[src/rtl/pc_sequencer_pkg.sv]
`default_nettype none
// ============================================================================
// Module      : pc_sequencer_pkg
// Description : Shared op-code constants and helpers for the program-counter
//               sequencer and its return-address stack.
// Contents    : PC_OP_WIDTH, PC_OP_* op codes, pc_op_t, ras_cnt_width().
// Revision    : 1.0 - initial release
// ============================================================================
package pc_sequencer_pkg;

  localparam int PC_OP_WIDTH = 3;

  typedef logic [PC_OP_WIDTH-1:0] pc_op_t;

  localparam pc_op_t PC_OP_HOLD = 3'd0;
  localparam pc_op_t PC_OP_INC  = 3'd1;
  localparam pc_op_t PC_OP_JMP  = 3'd2;
  localparam pc_op_t PC_OP_BRR  = 3'd3;
  localparam pc_op_t PC_OP_CALL = 3'd4;
  localparam pc_op_t PC_OP_RET  = 3'd5;

  // Occupancy counter needs one extra bit so that "full" (== depth) is
  // distinguishable from "empty" (== 0).
  function automatic int ras_cnt_width(input int depth);
    return $clog2(depth) + 1;
  endfunction

endpackage
`default_nettype wire

[src/rtl/pc_sequencer_if.sv]
`default_nettype none
// ============================================================================
// Module      : pc_sequencer_if
// Description : Decoder <-> sequencer bus: op/operand/stall toward the
//               sequencer, fetch address and RAS status back.
// Ports       : i_stall, i_op, i_data (decoder -> sequencer)
//               o_pc, o_ras_full, o_ras_empty, o_ras_ovf, o_ras_unf
//               (sequencer -> decoder / instruction memory)
// Modports    : master (decoder side), slave (sequencer side)
// Revision    : 1.0 - initial release
// ============================================================================
interface pc_sequencer_if
  import pc_sequencer_pkg::*;
#(
  parameter int PC_WIDTH = 16
);

  logic                   i_stall;
  logic [PC_OP_WIDTH-1:0] i_op;
  logic [PC_WIDTH-1:0]    i_data;
  logic [PC_WIDTH-1:0]    o_pc;
  logic                   o_ras_full;
  logic                   o_ras_empty;
  logic                   o_ras_ovf;
  logic                   o_ras_unf;

  modport master (
    output i_stall, i_op, i_data,
    input  o_pc, o_ras_full, o_ras_empty, o_ras_ovf, o_ras_unf
  );

  modport slave (
    input  i_stall, i_op, i_data,
    output o_pc, o_ras_full, o_ras_empty, o_ras_ovf, o_ras_unf
  );

endinterface
`default_nettype wire

[src/rtl/pc_ras_stack.sv]
`default_nettype none
// ============================================================================
// Module      : pc_ras_stack
// Description : Return-address stack (LIFO) with occupancy counter,
//               full/empty decode and registered overflow/underflow pulses.
//               Optional macro PC_RAS_CIRCULAR_EN: push while full overwrites
//               the oldest entry instead of being discarded.
// Ports       : clk, rst_n (sync, active-low)
//               push_i/push_data_i - push request and return address
//               pop_i              - pop request
//               top_o              - most recently pushed entry
//               full_o, empty_o    - decoded from the registered counter
//               ovf_o, unf_o       - one-cycle pulses after push-full /
//                                    pop-empty requests
// Revision    : 1.0 - initial release
// ============================================================================
module pc_ras_stack
  import pc_sequencer_pkg::*;
#(
  parameter int WIDTH = 16,
  parameter int DEPTH = 4  // >= 2, power of 2
) (
  input  wire logic             clk,
  input  wire logic             rst_n,
  input  wire logic             push_i,
  input  wire logic [WIDTH-1:0] push_data_i,
  input  wire logic             pop_i,
  output logic      [WIDTH-1:0] top_o,
  output logic                  full_o,
  output logic                  empty_o,
  output logic                  ovf_o,
  output logic                  unf_o
);

  localparam int PTR_W = $clog2(DEPTH);
  localparam int CNT_W = ras_cnt_width(DEPTH);
  localparam logic [CNT_W-1:0] DEPTH_CNT = CNT_W'(DEPTH);

  logic [WIDTH-1:0] mem_q [DEPTH];
  // ptr_q is the next write slot; it wraps modulo DEPTH, so the top of
  // stack is always ptr_q-1 in both the discarding and circular variants.
  logic [PTR_W-1:0] ptr_q, ptr_d;
  logic [CNT_W-1:0] cnt_q, cnt_d;
  logic             ovf_q, unf_q;
  logic             push_ok, pop_ok;

  assign full_o  = (cnt_q == DEPTH_CNT);
  assign empty_o = (cnt_q == '0);
  assign top_o   = mem_q[ptr_q - PTR_W'(1)];
  assign ovf_o   = ovf_q;
  assign unf_o   = unf_q;

`ifdef PC_RAS_CIRCULAR_EN
  assign push_ok = push_i;
`else
  assign push_ok = push_i & ~full_o;
`endif
  assign pop_ok = pop_i & ~empty_o;

  always_comb begin
    ptr_d = ptr_q;
    cnt_d = cnt_q;
    if (push_ok) begin
      ptr_d = ptr_q + PTR_W'(1);
      // An overwriting push leaves occupancy pinned at DEPTH.
      if (!full_o) begin
        cnt_d = cnt_q + CNT_W'(1);
      end
    end else if (pop_ok) begin
      ptr_d = ptr_q - PTR_W'(1);
      cnt_d = cnt_q - CNT_W'(1);
    end
  end

  always_ff @(posedge clk) begin
    if (!rst_n) begin
      ptr_q <= '0;
      cnt_q <= '0;
      ovf_q <= 1'b0;
      unf_q <= 1'b0;
    end else begin
      ptr_q <= ptr_d;
      cnt_q <= cnt_d;
      ovf_q <= push_i & full_o;
      unf_q <= pop_i & empty_o;
    end
  end

  // Entry storage carries no reset; contents are meaningless while empty.
  always_ff @(posedge clk) begin
    if (rst_n && push_ok) begin
      mem_q[ptr_q] <= push_data_i;
    end
  end

endmodule
`default_nettype wire

[src/rtl/pc_sequencer.sv]
`default_nettype none
// ============================================================================
// Module      : pc_sequencer
// Description : Program-counter sequencer: hold, increment, absolute jump,
//               signed relative branch, call and return via an internal
//               return-address stack. All PC arithmetic wraps modulo
//               2^PC_WIDTH; o_pc is registered with no bypass from i_data.
//               Optional macro PC_RAS_CIRCULAR_EN (see pc_ras_stack).
// Ports       : clk, rst_n (sync, active-low)
//               seq_if (pc_sequencer_if.slave):
//                 i_stall, i_op, i_data -> in
//                 o_pc, o_ras_full, o_ras_empty, o_ras_ovf, o_ras_unf -> out
// Revision    : 1.0 - initial release
// ============================================================================
module pc_sequencer
  import pc_sequencer_pkg::*;
#(
  parameter int                PC_WIDTH  = 16,
  parameter int                RAS_DEPTH = 4,
  parameter logic [PC_WIDTH-1:0] RESET_PC = '0
) (
  input  wire logic        clk,
  input  wire logic        rst_n,
  pc_sequencer_if.slave    seq_if
);

  logic [PC_WIDTH-1:0] pc_q, pc_d;
  logic [PC_WIDTH-1:0] pc_inc;
  logic [PC_WIDTH-1:0] ras_top;
  logic                ras_push, ras_pop;
  logic                ras_full, ras_empty;
  logic                ras_ovf, ras_unf;

  assign pc_inc = pc_q + PC_WIDTH'(1);

  always_comb begin
    pc_d     = pc_q;
    ras_push = 1'b0;
    ras_pop  = 1'b0;
    if (!seq_if.i_stall) begin
      case (seq_if.i_op)
        PC_OP_HOLD: pc_d = pc_q;
        PC_OP_INC:  pc_d = pc_inc;
        PC_OP_JMP:  pc_d = seq_if.i_data;
        // Operand is already PC_WIDTH wide, so modular addition is the
        // sign-extended relative branch.
        PC_OP_BRR:  pc_d = pc_q + seq_if.i_data;
        PC_OP_CALL: begin
          pc_d     = seq_if.i_data;
          ras_push = 1'b1;
        end
        PC_OP_RET: begin
          // Return on an empty stack degrades to a plain advance.
          pc_d    = ras_empty ? pc_inc : ras_top;
          ras_pop = 1'b1;
        end
        default:    pc_d = pc_q;
      endcase
    end
  end

  always_ff @(posedge clk) begin
    if (!rst_n) begin
      pc_q <= RESET_PC;
    end else begin
      pc_q <= pc_d;
    end
  end

  pc_ras_stack #(
    .WIDTH (PC_WIDTH),
    .DEPTH (RAS_DEPTH)
  ) u_ras (
    .clk         (clk),
    .rst_n       (rst_n),
    .push_i      (ras_push),
    .push_data_i (pc_inc),
    .pop_i       (ras_pop),
    .top_o       (ras_top),
    .full_o      (ras_full),
    .empty_o     (ras_empty),
    .ovf_o       (ras_ovf),
    .unf_o       (ras_unf)
  );

  assign seq_if.o_pc        = pc_q;
  assign seq_if.o_ras_full  = ras_full;
  assign seq_if.o_ras_empty = ras_empty;
  assign seq_if.o_ras_ovf   = ras_ovf;
  assign seq_if.o_ras_unf   = ras_unf;

endmodule
`default_nettype wire

[src/flat_wrapper.sv]
// flat-port wrapper written by rule: the top's interface ports become plain ports
module pc_sequencer_flat import pc_sequencer_pkg::*;
#(
  parameter int                PC_WIDTH  = 16,
  parameter int                RAS_DEPTH = 4,
  parameter logic [PC_WIDTH-1:0] RESET_PC = '0
)
  (clk, rst_n, seq_if_i_stall, seq_if_i_op, seq_if_i_data, seq_if_o_pc, seq_if_o_ras_full, seq_if_o_ras_empty, seq_if_o_ras_ovf, seq_if_o_ras_unf);
  pc_sequencer_if #(.PC_WIDTH(PC_WIDTH)) seq_if_i ();
  input  wire logic clk;
  input  wire logic rst_n;
  input wire logic [$bits(seq_if_i.i_stall)-1:0] seq_if_i_stall;
  input wire logic [$bits(seq_if_i.i_op)-1:0] seq_if_i_op;
  input wire logic [$bits(seq_if_i.i_data)-1:0] seq_if_i_data;
  output wire logic [$bits(seq_if_i.o_pc)-1:0] seq_if_o_pc;
  output wire logic [$bits(seq_if_i.o_ras_full)-1:0] seq_if_o_ras_full;
  output wire logic [$bits(seq_if_i.o_ras_empty)-1:0] seq_if_o_ras_empty;
  output wire logic [$bits(seq_if_i.o_ras_ovf)-1:0] seq_if_o_ras_ovf;
  output wire logic [$bits(seq_if_i.o_ras_unf)-1:0] seq_if_o_ras_unf;
  assign seq_if_i.i_stall = seq_if_i_stall;
  assign seq_if_i.i_op = seq_if_i_op;
  assign seq_if_i.i_data = seq_if_i_data;
  assign seq_if_o_pc = seq_if_i.o_pc;
  assign seq_if_o_ras_full = seq_if_i.o_ras_full;
  assign seq_if_o_ras_empty = seq_if_i.o_ras_empty;
  assign seq_if_o_ras_ovf = seq_if_i.o_ras_ovf;
  assign seq_if_o_ras_unf = seq_if_i.o_ras_unf;
  pc_sequencer #(.PC_WIDTH(PC_WIDTH), .RAS_DEPTH(RAS_DEPTH), .RESET_PC(RESET_PC)) u_core (.clk(clk), .rst_n(rst_n), .seq_if(seq_if_i));
endmodule
[config.mk]
export PLATFORM = ihp-sg13g2
export DESIGN_NAME = pc_sequencer_flat
export DESIGN_NICKNAME = d
export VERILOG_FILES = /design/src/rtl/pc_sequencer_pkg.sv /design/src/rtl/pc_sequencer_if.sv /design/src/rtl/pc_ras_stack.sv /design/src/rtl/pc_sequencer.sv /design/src/flat_wrapper.sv
export SDC_FILE = /design/constraint.sdc
export NUM_CORES = 1
export LEC_CHECK = 0
export ABC_AREA = 1
export BUFFER_PORTS_ARGS = -buffer_cell sg13g2_buf_2
export CAP_MARGIN = 20
export CORE_ASPECT_RATIO = 0.8
export CORE_MARGIN = 18
export CORE_UTILIZATION = 45
export DETAILED_ROUTE_END_ITERATION = 7
export GPL_TIMING_DRIVEN = 0
export SLEW_MARGIN = 15
export SYNTH_ARGS = -nofsm -noshare
export SYNTH_HDL_FRONTEND = slang
export SYNTH_HIERARCHICAL = 1
export SYNTH_SLANG_ARGS = --single-unit
export TNS_END_PERCENT = 30
[constraint.sdc]
create_clock -name clk -period 2.2 [get_ports clk]
set_input_delay 0.44 -clock clk [delete_from_list [all_inputs] [get_ports clk]]
set_output_delay 0.44 -clock clk [all_outputs]
set_load 0.02 [all_outputs]
==> summary.md, run 1 <==
For this design the ratio of total power to cell area is 388.0 nW/µm². For the routed wire length, the log shows 20070 µm. The required time of the critical path was 2.37 ns; the maximum fanout encountered on the critical timing path was 7. The row count was 33. For the first-pass GRT wire length, the log shows 31550 µm. The count of nets left with antenna violations once routing finished came out at 0. The first detailed-routing pass ran for 4 iterations. The logs give 31830 µm² for the area of the die and 11240 µm² for the area of all placed cells without fillers. The starting density of the core is 46.08%. The slew at the pin with the worst max-slew slack is 0.4755 ns. The via count of the first global-routing pass was 4802; the clock latency of the later-clocked register in the worst-skew pair was 0.30 ns.

Setup repair after global routing could not meet its margin everywhere. From synthesis to final layout, the design area changed by 23.42%. Global routing used 8.577% of the available tracks. In the final design database the tool counted 839 nets.

TritonCTS built the clock tree. The tools report the maximum number of pins on one net before global-route repair as 17. In this run, placement finished with an instance count of 781. Clock skew on the completed layout was measured at 0.01146 ns. The run gives 0.08752 ns as the slack of the critical path. Summed over all nets, the half-perimeter wirelength after detailed placement is 15510 µm. During placement, the flow inserted port buffers numbering 41. Cells with a size suffix above 1 make up 13.71% of the layout. Number of max-fanout violations in the final report: 1. The final-report hold violation count was 0. The violation count after the first detailed-routing iteration came out at 268.

The flow ran to the end, but the final reports show violations. In this run, CTS created clock tree buffers numbering 17. The Metal2 wire length was 10490 µm; the amount of wire on Metal3 after detailed routing was 8828 µm. The mean cell area of the mapped netlist came out at 14.52 µm². Standard cell core area: 19760 µm². Tap insertion was completed with 0 tapcells.

For the worst path arrival time, the log shows 2.28 ns. The path category of the worst min-delay check was reg2reg. The biggest area contributor in the post-synthesis netlist is sg13g2_dfrbpq_1. The number of standard cells in the final layout excluding fillers came out at 824. The number of H-tree branching levels came out at 4. Aggregate global routing overflow: 0. Via count normalized by instance count: 5.941. The checks that failed: fanout limit. Synthesis instantiated 29 different standard cells from the library. The tools report the static leakage as 585.2 nW. The logs give 0 for the initial antenna violation count and 473.4 MHz for the highest clock rate.

The top cell type by area accounts for 46.82% of the synthesized area. The number of max-slew violations in the final report was 0. The worst setup path is launched from a flip-flop. The total number of yosys warnings is 5. The number of antenna diodes in the final layout is 0.

The number of vias after detailed routing was 4895; the number of clock sinks seen by CTS was 87. The number of setup violations in the final report is 0, and the overall power of the completed layout is 0.004360 W. The endpoint class of the critical path was a flip-flop.

The height of the chip works out to 163.2 µm. Dividing the detail-routed wire length by the instance count gives 24.36 µm. Yosys attributes the largest share of cell area to sg13g2_dfrbpq_1, sg13g2_nand2_1, sg13g2_o21ai_1. In the layout the commonest cells are sg13g2_nand2_1, sg13g2_o21ai_1, sg13g2_tiehi. Max-cap violations in this run came to 0. The post-synthesis register bit count works out to 87.

Clock-pin slew was measured on the worst setup and hold paths at 0.03 ns. The tools report the detailed-routed wire length on Metal4 as 703 µm. VDD sags by at most 0.005927 V. The library cell used most frequently in the layout, excluding fill and tap cells, is sg13g2_nand2_1.

The cell count after synthesis was 627; the post-layout minimum cycle time was 2.112 ns. The worst hold path cell count is 2. The clock tree root driver cell is sg13g2_buf_8. The worst reg2reg path depth was 21; the fraction of the cycle the final worst path needs was 96.02%. For this run, the register share of the synthesized area comes to 46.82%. The die is 195.0 µm wide.

For this design the top-level I/O count stands at 42. Measured against its own limit, the worst slew margin works out to 81.03%. The primary flip-flop cell chosen by synthesis mapping is sg13g2_dfrbpq_1. The worst-case setup slack after placement was -0.08466 ns.

The total negative slack was 0 ns; the placed standard-cell area was 10300 µm². Category of the most critical setup path: reg2reg. The post-synthesis cell area is 9105 µm². The final routed DRC violation total came out at 0. The routability-driven placement congestion ratio is 0.4772, and the deepest clock path buffer count is 2.
## state kept, by name (all words and copies together) (netlist names)
| register | flops |
|---|---|
| u_core/u_ras/mem_q | 64 |
| u_core/seq_if.o_pc | 16 |
| u_core/u_ras/cnt_q | 3 |
| u_core/u_ras/ptr_q | 2 |
| u_core/u_ras/ovf_o | 1 |
| u_core/u_ras/unf_o | 1 |
## layer usage
metal	share of wire, %	GRT usage (%)	vias to the layer above
Metal5	0.23	0	-
Metal3	44	13.55	116
Metal4	3.5	0.1431	6
Metal2	52	21.69	2288
Metal1	-	-	2485
## what timing repair did
item | 4_1_cts | 5_1_grt
gates resized for setup | 0 | 7
hold buffers | 0 | 0
setup buffers | 0 | 17
endpoints found under the setup margin | 0 | 7
## power breakdown
part           switching (W)  internal, W
Sequential         0.0000499      0.00227
Clock               0.000518      0.00110
Combinational       0.000271     0.000146
Total               0.000839      0.00352
## synthesized netlist by cell type (all sizes together), types with 2 or more instances
library cell,instances
a21oi,20
nor2b,11
a21o,8
dfrbpq,87
inv,72
o21ai,88
nand2,158
nor2,21
tiehi,2
nand4,2
buf,26
nand3,24
nor3,5
nand3b,9
nand2b,13
xnor2,16
a221oi,25
a22oi,34
xor2,4
## stage by stage
stage	hold WS, ns	utilization, %
after global routing	0.3106	56.87
after CTS	0.2919	56.15
after global placement	0.2780	51.08
after detailed placement	0.2822	52.11
final	0.2903	56.87
after floorplan	0.2677	-
## worst max-delay path, stage by stage, from the launching register on
cell and delay (ns):
sg13g2_dfrbpq_2 0.24, sg13g2_nand2_2 0.10, sg13g2_nor3_2 0.13, sg13g2_nand2_2 0.11, sg13g2_nor3_2 0.17, sg13g2_buf_1 0.11, sg13g2_buf_1 0.07, sg13g2_buf_1 0.06
sg13g2_buf_1 0.07, sg13g2_buf_1 0.06, sg13g2_buf_1 0.06, sg13g2_buf_1 0.06, sg13g2_buf_1 0.06, sg13g2_buf_1 0.06, sg13g2_buf_1 0.07, sg13g2_buf_1 0.07
sg13g2_buf_1 0.06, sg13g2_buf_1 0.06, sg13g2_buf_1 0.06, sg13g2_nor2_1 0.05, sg13g2_a221oi_1 0.14, sg13g2_a221oi_1 0.10
## final cells by class
cell class	instances	area [µm²]
clock inverters	9	48.99
inverters	72	395.5
flip-flops and latches	87	4267
plain buffers	26	268.5
fillers	1124	8522
repair buffers	86	698.5
multi-input cells	440	4177
tie cells	87	631.4
clock buffers	17	749.3
## worst paths after layout
path | to | slack (ns) | from
setup / recovery | u_core/seq_if.o_pc[6]$_SDFFE_PN0P_ | 0.09 | u_core/seq_if.o_pc[0]$_SDFFE_PN0P_
hold / removal | u_core/u_ras/mem_q[1][1]$_DFFE_PP_ | 0.29 | u_core/u_ras/mem_q[1][1]$_DFFE_PP_
setup reg to reg | u_core/seq_if.o_pc[6]$_SDFFE_PN0P_ | 0.09 | u_core/seq_if.o_pc[0]$_SDFFE_PN0P_
hold reg to reg | u_core/u_ras/mem_q[1][1]$_DFFE_PP_ | 0.29 | u_core/u_ras/mem_q[1][1]$_DFFE_PP_
## logic make-up after synthesis
| logic type | count (synthesis) | share of synthesized area (%) |
|---|---|---|
| flops | 87 | 46.82 |
| buf+inv | 98 | 7.275 |
| simple gates | 245 | 22.64 |
| xor+xnor | 20 | 3.189 |
| compound gates | 175 | 19.92 |
| other cells | 2 | 0.1594 |
Power figures use the tool's default switching activity.
==> run 2: changes to the inputs <==
- PLACE_DENSITY: not set -> 0.66
- REMOVE_ABC_BUFFERS: not set -> 1
- clock period: 2.2 -> 1.7 ns (I/O delays scaled with it)
==> run 2 against run 1 <==
Against the previous run: the run ends with fanout limit, setup timing unresolved; sequential power increased by 29%; hold slack worse by 0.00067 ns; largest power group unchanged; setup slack lost 0.40 ns.
==> summary.md, run 2 (synthesis gave the netlist of run 1 again) <==
Count of boundary I/O pins: 42. The logs give 89.61% for the worst slew slack as a fraction of its limit and 0 for the aggregate global routing overflow. In the routed design, unresolved DRC markers number 0. The highest metal layer with signal wires is Metal5. The number of nets in the layout is 885, and the power density over the cells is 493.3 nW/µm². Along the worst path, the maximum fanout reaches 4.

The number of detailed-routing iterations run before antenna repair is 5. STA classifies the critical path endpoint as a flip-flop. Counting I/O delays and the setup requirement, the final critical path takes 2.012 ns. For this design, the CTS-stage hold fixing added 0 buffers. The H-tree generated during clock tree synthesis spans 4 levels.

For this run, the slowest stage of the critical path takes 0.20 ns. The initial utilization of the core area, before any placement, comes to 46.08%. At the pin with the least slew margin, the transition time is 0.2605 ns. For this design, the sink count on the clock tree is 87.

The number of antenna diodes in the final layout is 0. The category of the most critical setup path was reg2reg. The library cell used most frequently in the layout, excluding fill and tap cells, is sg13g2_nand2_1. The path class of the tightest hold or removal check is reg2reg.

STA puts the critical path data required time at 1.84 ns. In the global route stage, overall resource usage came out at 9.497%. From synthesis to final layout, the design area changed by 27.92%.

The via count of the first global-routing pass was 5249; the highest clock rate was 497.1 MHz. Total power for the finished layout comes to 0.005745 W. Summing all non-filler instances in the final layout gives an area of 11650 µm².

TritonCTS built the clock tree. The analysis attributes to cell leakage a power of 565.8 nW. The number of max-fanout violations in the final report is 1. For the slack of the critical path, the log shows -0.3118 ns. The register with the most flip-flops in the layout has 64 of them. Total negative slack: -3.341 ns. Detailed-routed wire length on Metal4: 1513 µm. At the later pin of the worst-skew pair, clock insertion delay measures 0.30 ns. Excluding fillers, the count of instances in the completed layout stands at 870.

The region available for standard cell placement spans 19760 µm². Final-report hold violation count: 0. Including well taps, the total number of placed cells is 771.

The half-perimeter wire length of the detailed placement result came out at 15540 µm. The largest individual stage delay along the critical path comes from the cell sg13g2_dfrbpq_2. The critical path launch point type is a flip-flop. The height of the chip is 163.2 µm. Dividing the detail-routed wire length by the instance count gives 25.53 µm. Share of cells above drive strength 1: 15.17%. The clock arrives with 0.007807 ns of skew.

In this run the register-to-register setup slack is -0.31 ns. The run gives 0 as the initial antenna violation count. The floorplan step defined a die boundary enclosing 31830 µm². The run gives 5193 as the number of vias after detailed routing.

The number of max-slew violations in the final report was 0. Entering global routing, the biggest net connects 17 pins. For the worst setup path, the data arrival time is 2.15 ns.

In the layout the commonest cells are sg13g2_nand2_1, sg13g2_buf_1, sg13g2_o21ai_1. Wires add up to 22220 µm. The flow inserted 0 tap cells. The quantity of I/O buffers inserted on ports is 41, and the clock-pin slew of the registers on the worst-case setup and hold paths is 0.03 ns. The fraction of the cycle the final worst path needs is 118.3%, and the first-pass GRT wire length is 34630 µm. The tools report the deepest clock path buffer count as 2. The run finished, with violations left.

The via count normalized by instance count works out to 5.969. The most frequent cell on the critical path was sg13g2_buf_1. The run gives 10140 µm² as the placed standard-cell area. In the final routing, the length of wire on Metal2 measures 11430 µm. Row generation in the floorplan step produced 33 rows. The checks that failed: fanout limit, setup timing.

The tools report the clock tree root driver cell as sg13g2_buf_8. The run gives 9204 µm as the amount of wire on Metal3 after detailed routing. Setup repair after global routing could not meet its margin everywhere.

Traced cell by cell, the critical path runs through nor2_2 -> o21ai_1 -> nand2_2 -> nand2_2 -> buf_8 -> buf_1 -> buf_1 -> buf_1 -> buf_1 -> buf_1 -> buf_1 -> buf_1 -> buf_1 -> buf_2 -> buf_1 -> buf_1 -> buf_1 -> buf_1 -> buf_1 -> a21oi_1 -> o21ai_1 -> a221oi_1. The tools report the violation count after the first detailed-routing iteration as 396. Clock tree synthesis inserted a total of 17 buffers.

Setup violations remaining at the end of the flow were counted as 20. The register with the most flip-flops in the final layout is u_core/u_ras/mem_q. The tool flagged a number of max-cap violations equal to 0. IR analysis of the VDD net gives a maximum drop of 0.02631 V. Routability-driven placement congestion ratio: 0.4906. The die is 195.0 µm wide. The count of nets left with antenna violations once routing finished came out at 0.
==> run 2: worst paths after layout <==
kind,end,startpoint,depth (start not counted)
worst max-delay path,u_core/seq_if.o_pc[3]$_SDFFE_PN0P_,u_core/seq_if.o_pc[1]$_SDFFE_PN0P_,22
worst min-delay path,u_core/u_ras/mem_q[2][13]$_DFFE_PP_,u_core/u_ras/mem_q[2][13]$_DFFE_PP_,2
worst max register to register,u_core/seq_if.o_pc[3]$_SDFFE_PN0P_,u_core/seq_if.o_pc[1]$_SDFFE_PN0P_,22
worst min register to register,u_core/u_ras/mem_q[2][13]$_DFFE_PP_,u_core/u_ras/mem_q[2][13]$_DFFE_PP_,2
==> run 2: through the flow <==
step           util (%)  setup slack (ns)  hold WS (ns)
2_1_floorplan         -           -0.1524        0.2682
3_3_place_gp      49.72            -1.037        0.2777
3_5_place_dp      51.34           -0.9065        0.2822
4_1_cts           59.19           -0.2696        0.2578
5_1_grt           58.94           -0.5163        0.2779
6_report          58.94           -0.3118        0.2896
==> run 2: cell type report <==
| class | count | area (µm²) |
|---|---|---|
| Fill cell | 1100 | 8112 |
| Sequential cell | 87 | 4269 |
| Multi-Input combinational cell | 440 | 4226 |
| Timing Repair Buffer | 158 | 1310 |
| Clock buffer | 17 | 749.3 |
| Tie cell | 87 | 631.4 |
| Inverter | 72 | 411.9 |
| Clock inverter | 9 | 48.99 |
==> run 2: metal layers <==
metal / up-vias / global-route usage (%)
Metal5: - / 0
Metal2: 2405 / 24.52
Metal4: 9 / 0.5866
Metal3: 199 / 14.31
Metal1: 2580 / -
==> run 2: power by group <==
group | internal, W | total, W | switching, W
logic | 0.000243 | 0.000645 | 0.000403
registers | 0.00294 | 0.00300 | 0.0000598
clock network | 0.00142 | 0.00210 | 0.000671
==> run 2: what timing repair did <==
action / CTS / global route
setup endpoints to repair: 36 / 58
pin swaps: 31 / 32
setup buffers: 101 / 23
resized for setup: 27 / 25
==> run 2: worst max-delay path: cells and delay by family (launching register included) <==
| family | cells | cell delay [ns] |
|---|---|---|
| AOI/OAI and AO/OA | 4 | 0.47 |
| buffers and inverters | 15 | 0.98 |
| DFF | 1 | 0.20 |
| and+or+nand+nor | 3 | 0.19 |
==> run 3: changes to the inputs <==
- CORE_MARGIN: 18 -> not set
- CTS_BUF_LIST: not set -> sg13g2_buf_16
==> run 3 against run 2 <==
Against the previous run: the run still ends with fanout limit, setup timing unresolved; global-route usage rose by 0.29 points; non-clock buffer count rose by 17; die area fell by 1.1%; critical path depth did not move; via count barely moved; critical path type is now in2reg; total power rose by 0.56%; sequential share of layout area fell by 0.38 points.
==> summary.md, run 3 (synthesis gave the netlist of run 1 again) <==
The register with the most flip-flops in the layout has 64 of them. Capture instance of the worst register-to-register path: u_core/seq_if.o_pc[15]$_SDFFE_PN0P_. Once the floorplan was initialized, standard cells occupied 46.08% of the core. The tools report the number of vias after detailed routing as 5191. The most frequent cell on the critical path is sg13g2_nand2_2. In this run the worst setup path begins at seq_if_i_data[0]. The total negative slack was -3.251 ns; the via count normalized by instance count was 5.852. In this run the remaining antenna-violating nets after routing total 0.

The number of max-fanout violations in the final report is 1, and the buffers plus inverters on the worst setup path is 2. The clock tree root driver cell is sg13g2_buf_16. Summing all multi-input logic gate instances after layout gives 4237 µm². The clock latency of the later-clocked register in the worst-skew pair is 0.22 ns, and the number of H-tree branching levels is 4. Number of placed instances with taps included: 771.

Input and output buffers added on the ports amount to 41. The worst setup path is captured at a flip-flop. Dividing the detail-routed wire length by the instance count gives 24.64 µm. The fraction of the cycle the final worst path needs was 123.8%; the violation count after the first detailed-routing iteration was 349. The reg-to-reg startpoint is u_core/seq_if.o_pc[0]$_SDFFE_PN0P_. For the reg2reg setup slack, the log shows -0.40 ns. Power spread over the standard cell area amounts to 491.2 nW/µm². The wire-length estimate of the detail-placed layout is 15470 µm. Based on the critical path, the design can be clocked at up to 475.0 MHz.

The logs give 0 for the total number of tap cells and 0.2900 ns for the worst slack on hold paths. Number of max-slew violations in the final report: 0. The critical path goes through buf_4 -> nand2_2 -> o21ai_1 -> buf_1 -> nand2_2 -> nand2_2 -> nand2_2 -> nand3_1 -> nand3_1 -> nand2_2 -> nand3_1 -> nand2_2 -> nand3_1 -> nand2_2 -> nand3_1 -> nand2_2 -> nand3_1 -> nand2_2 -> nand2_2 -> nand2_2 -> nand3_1 -> a21oi_1. Compared with the post-synthesis result, the final layout area differs by 29.20%.

For the overall global routing resource usage, the log shows 9.786%. For this run, the detailed router's first-pass iteration total came to 5. At the pin with the least slew margin, the transition time is 0.2738 ns.

Initial antenna violation count: 0. Along the worst hold path, the cell count comes to 2. The final reports fail on fanout limit, setup timing. For this design the top-level I/O count stands at 42. The run gives 0 as the max-cap violation count. TritonCTS built the clock tree.

The aggregate global routing overflow is 0, and the worst slew slack as a fraction of its limit is 89.08%. The total clock buffers created by CTS was 17; the slack of the critical path was -0.4053 ns. Counting flops per register, the top entry is u_core/u_ras/mem_q. On the worst path, the slowest cell contributes a delay of 0.15 ns.

At the worst endpoint, the required time is 1.80 ns. The flow ran to the end, but the final reports show violations. The category of the most critical setup path is in2reg.

The first global-routing pass estimated 35020 µm of wire. Setup violations remaining at the end of the flow were counted as 23. The clock-pin slew of the registers on the worst-case setup and hold paths is 0.02 ns. The tools report the routed wire length as 21860 µm. Leaving out fill and tap cells, the most frequent cell in the layout is sg13g2_nand2_1. The sequential cells in the finished layout cover a total of 4267 µm².

The core region is 19760 µm². No sink is reached through more buffers than the 2 on the longest clock path. For hold timing, the worst endpoint is u_core/u_ras/mem_q[1][11]$_DFFE_PP_. The initialized floorplan defines 33 standard-cell rows. The via count of the first global-routing pass was 5299.

The tools report the critical path launch point type as an input port. The post-route netlist has 15.11% of its cells at a drive strength greater than 1. Family with the most delay on the worst path: simple AND/OR/NAND/NOR gates. The number of antenna diodes is 0.

The run gives 0 as the final routed DRC violation total. The height of the chip is 162.2 µm, and the die extent in x is 194.0 µm. Setup repair after global routing could not meet its margin everywhere.

The slowest stage of the critical path belongs to the cell sg13g2_o21ai_1. For the area of the die, the log shows 31480 µm². The maximum number of pins on one net before global-route repair came out at 17. The worst register-to-register path has a depth of 21.

The final-report hold violation count came out at 0. For this run, the post-layout net count is 902. The worst path arrival time came out at 2.20 ns. The maximum fanout encountered on the critical timing path was 4. The worst hold path begins at u_core/u_ras/mem_q[1][11]$_DFFE_PP_. The number of hold buffers added after CTS is 0, and the area of all placed cells without fillers is 11760 µm². The tools report the number of clock sinks seen by CTS as 87. The logs give 887 for the number of standard cells in the final layout excluding fillers and 0.4894 for the routability-driven placement congestion ratio. The post-layout minimum cycle time was 2.105 ns; the placed standard-cell area was 10140 µm². The library cells used most frequently in the layout, excluding fill and tap cells, are sg13g2_nand2_1, sg13g2_buf_1, sg13g2_o21ai_1. After filler insertion, the fill cell instance count of the layout stands at 1088. The static leakage came out at 560.3 nW.

The run gives 0.01192 ns as the worst clock skew. The worst hold path belongs to the class reg2reg. The peak supply drop was 0.008339 V.
## run 3: report_power, final
part	switching, W	internal (W)	total [W]
registers	0.0000593	0.00295	0.00301
logic	0.000401	0.000240	0.000641
clock network	0.000673	0.00146	0.00213
total	0.00113	0.00464	0.00578
## run 3: worst reg2reg max path: stages (launching register included)
cell and delay, ns:
sg13g2_dfrbpq_2 0.20, sg13g2_nand2_2 0.06, sg13g2_o21ai_1 0.15, sg13g2_buf_1 0.12, sg13g2_nand2_2 0.05, sg13g2_nand2_2 0.05, sg13g2_nand2_2 0.06, sg13g2_nand3_1 0.08
sg13g2_nand3_1 0.13, sg13g2_nand2_2 0.06, sg13g2_nand3_1 0.12, sg13g2_nand2_2 0.07, sg13g2_nand3_1 0.15, sg13g2_nand2_2 0.06, sg13g2_nand3_1 0.13, sg13g2_nand2_2 0.06
sg13g2_nand3_1 0.13, sg13g2_nand2_2 0.07, sg13g2_nand2_2 0.05, sg13g2_nand2_2 0.03, sg13g2_nand3_1 0.08, sg13g2_a21oi_1 0.07
## run 3: metal layers
metal / vias to the layer above / track usage [%] / routed length [µm]
Metal5: - / 0 / 13
Metal4: 4 / 0.9110 / 1740
Metal3: 228 / 14.83 / 9153
Metal2: 2339 / 24.43 / 10950
Metal1: 2620 / - / -
## run 3: through the flow
stage	total power (W)	setup slack (ns)	util (%)
floorplan	0.003368	-0.1524	-
global placement	0.003525	-1.033	49.72
detailed placement	0.003562	-0.8576	51.34
CTS	0.005791	-0.2239	59.86
global route	0.005975	-0.5016	59.53
finish	0.005777	-0.4053	59.53
## run 3: what timing repair did
| item | in CTS | in global routing |
|---|---|---|
| setup buffers | 111 | 23 |
| gates resized for setup | 31 | 18 |
| setup endpoints to repair | 49 | 49 |
| endpoints found under the hold margin | 0 | 0 |
| pin swaps | 34 | 19 |
## run 3: layout make-up
| cell class | instances | share of cell area, % |
|---|---|---|
| flip-flops and latches | 87 | 36.28 |
| clock inverters | 9 | 0.4165 |
| tie cells | 87 | 5.368 |
| repair buffers | 175 | 11.89 |
| inverters | 72 | 3.471 |
| clock buffers | 17 | 6.556 |
| multi-input cells | 440 | 36.02 |
## run 3: how the worst max path moves through the flow
stage | to | slack [ns] | cells past startpoint
after floorplan | u_core/u_ras/mem_q[0][0]$_DFFE_PP_ | -0.15 | 7
after global placement | u_core/seq_if.o_pc[9]$_SDFFE_PN0P_ | -1.03 | 9
after detailed placement | u_core/seq_if.o_pc[10]$_SDFFE_PN0P_ | -0.86 | 11
after CTS | u_core/seq_if.o_pc[2]$_SDFFE_PN0P_ | -0.22 | 25
after global routing | u_core/seq_if.o_pc[15]$_SDFFE_PN0P_ | -0.50 | 21
final | u_core/seq_if.o_pc[15]$_SDFFE_PN0P_ | -0.41 | 22
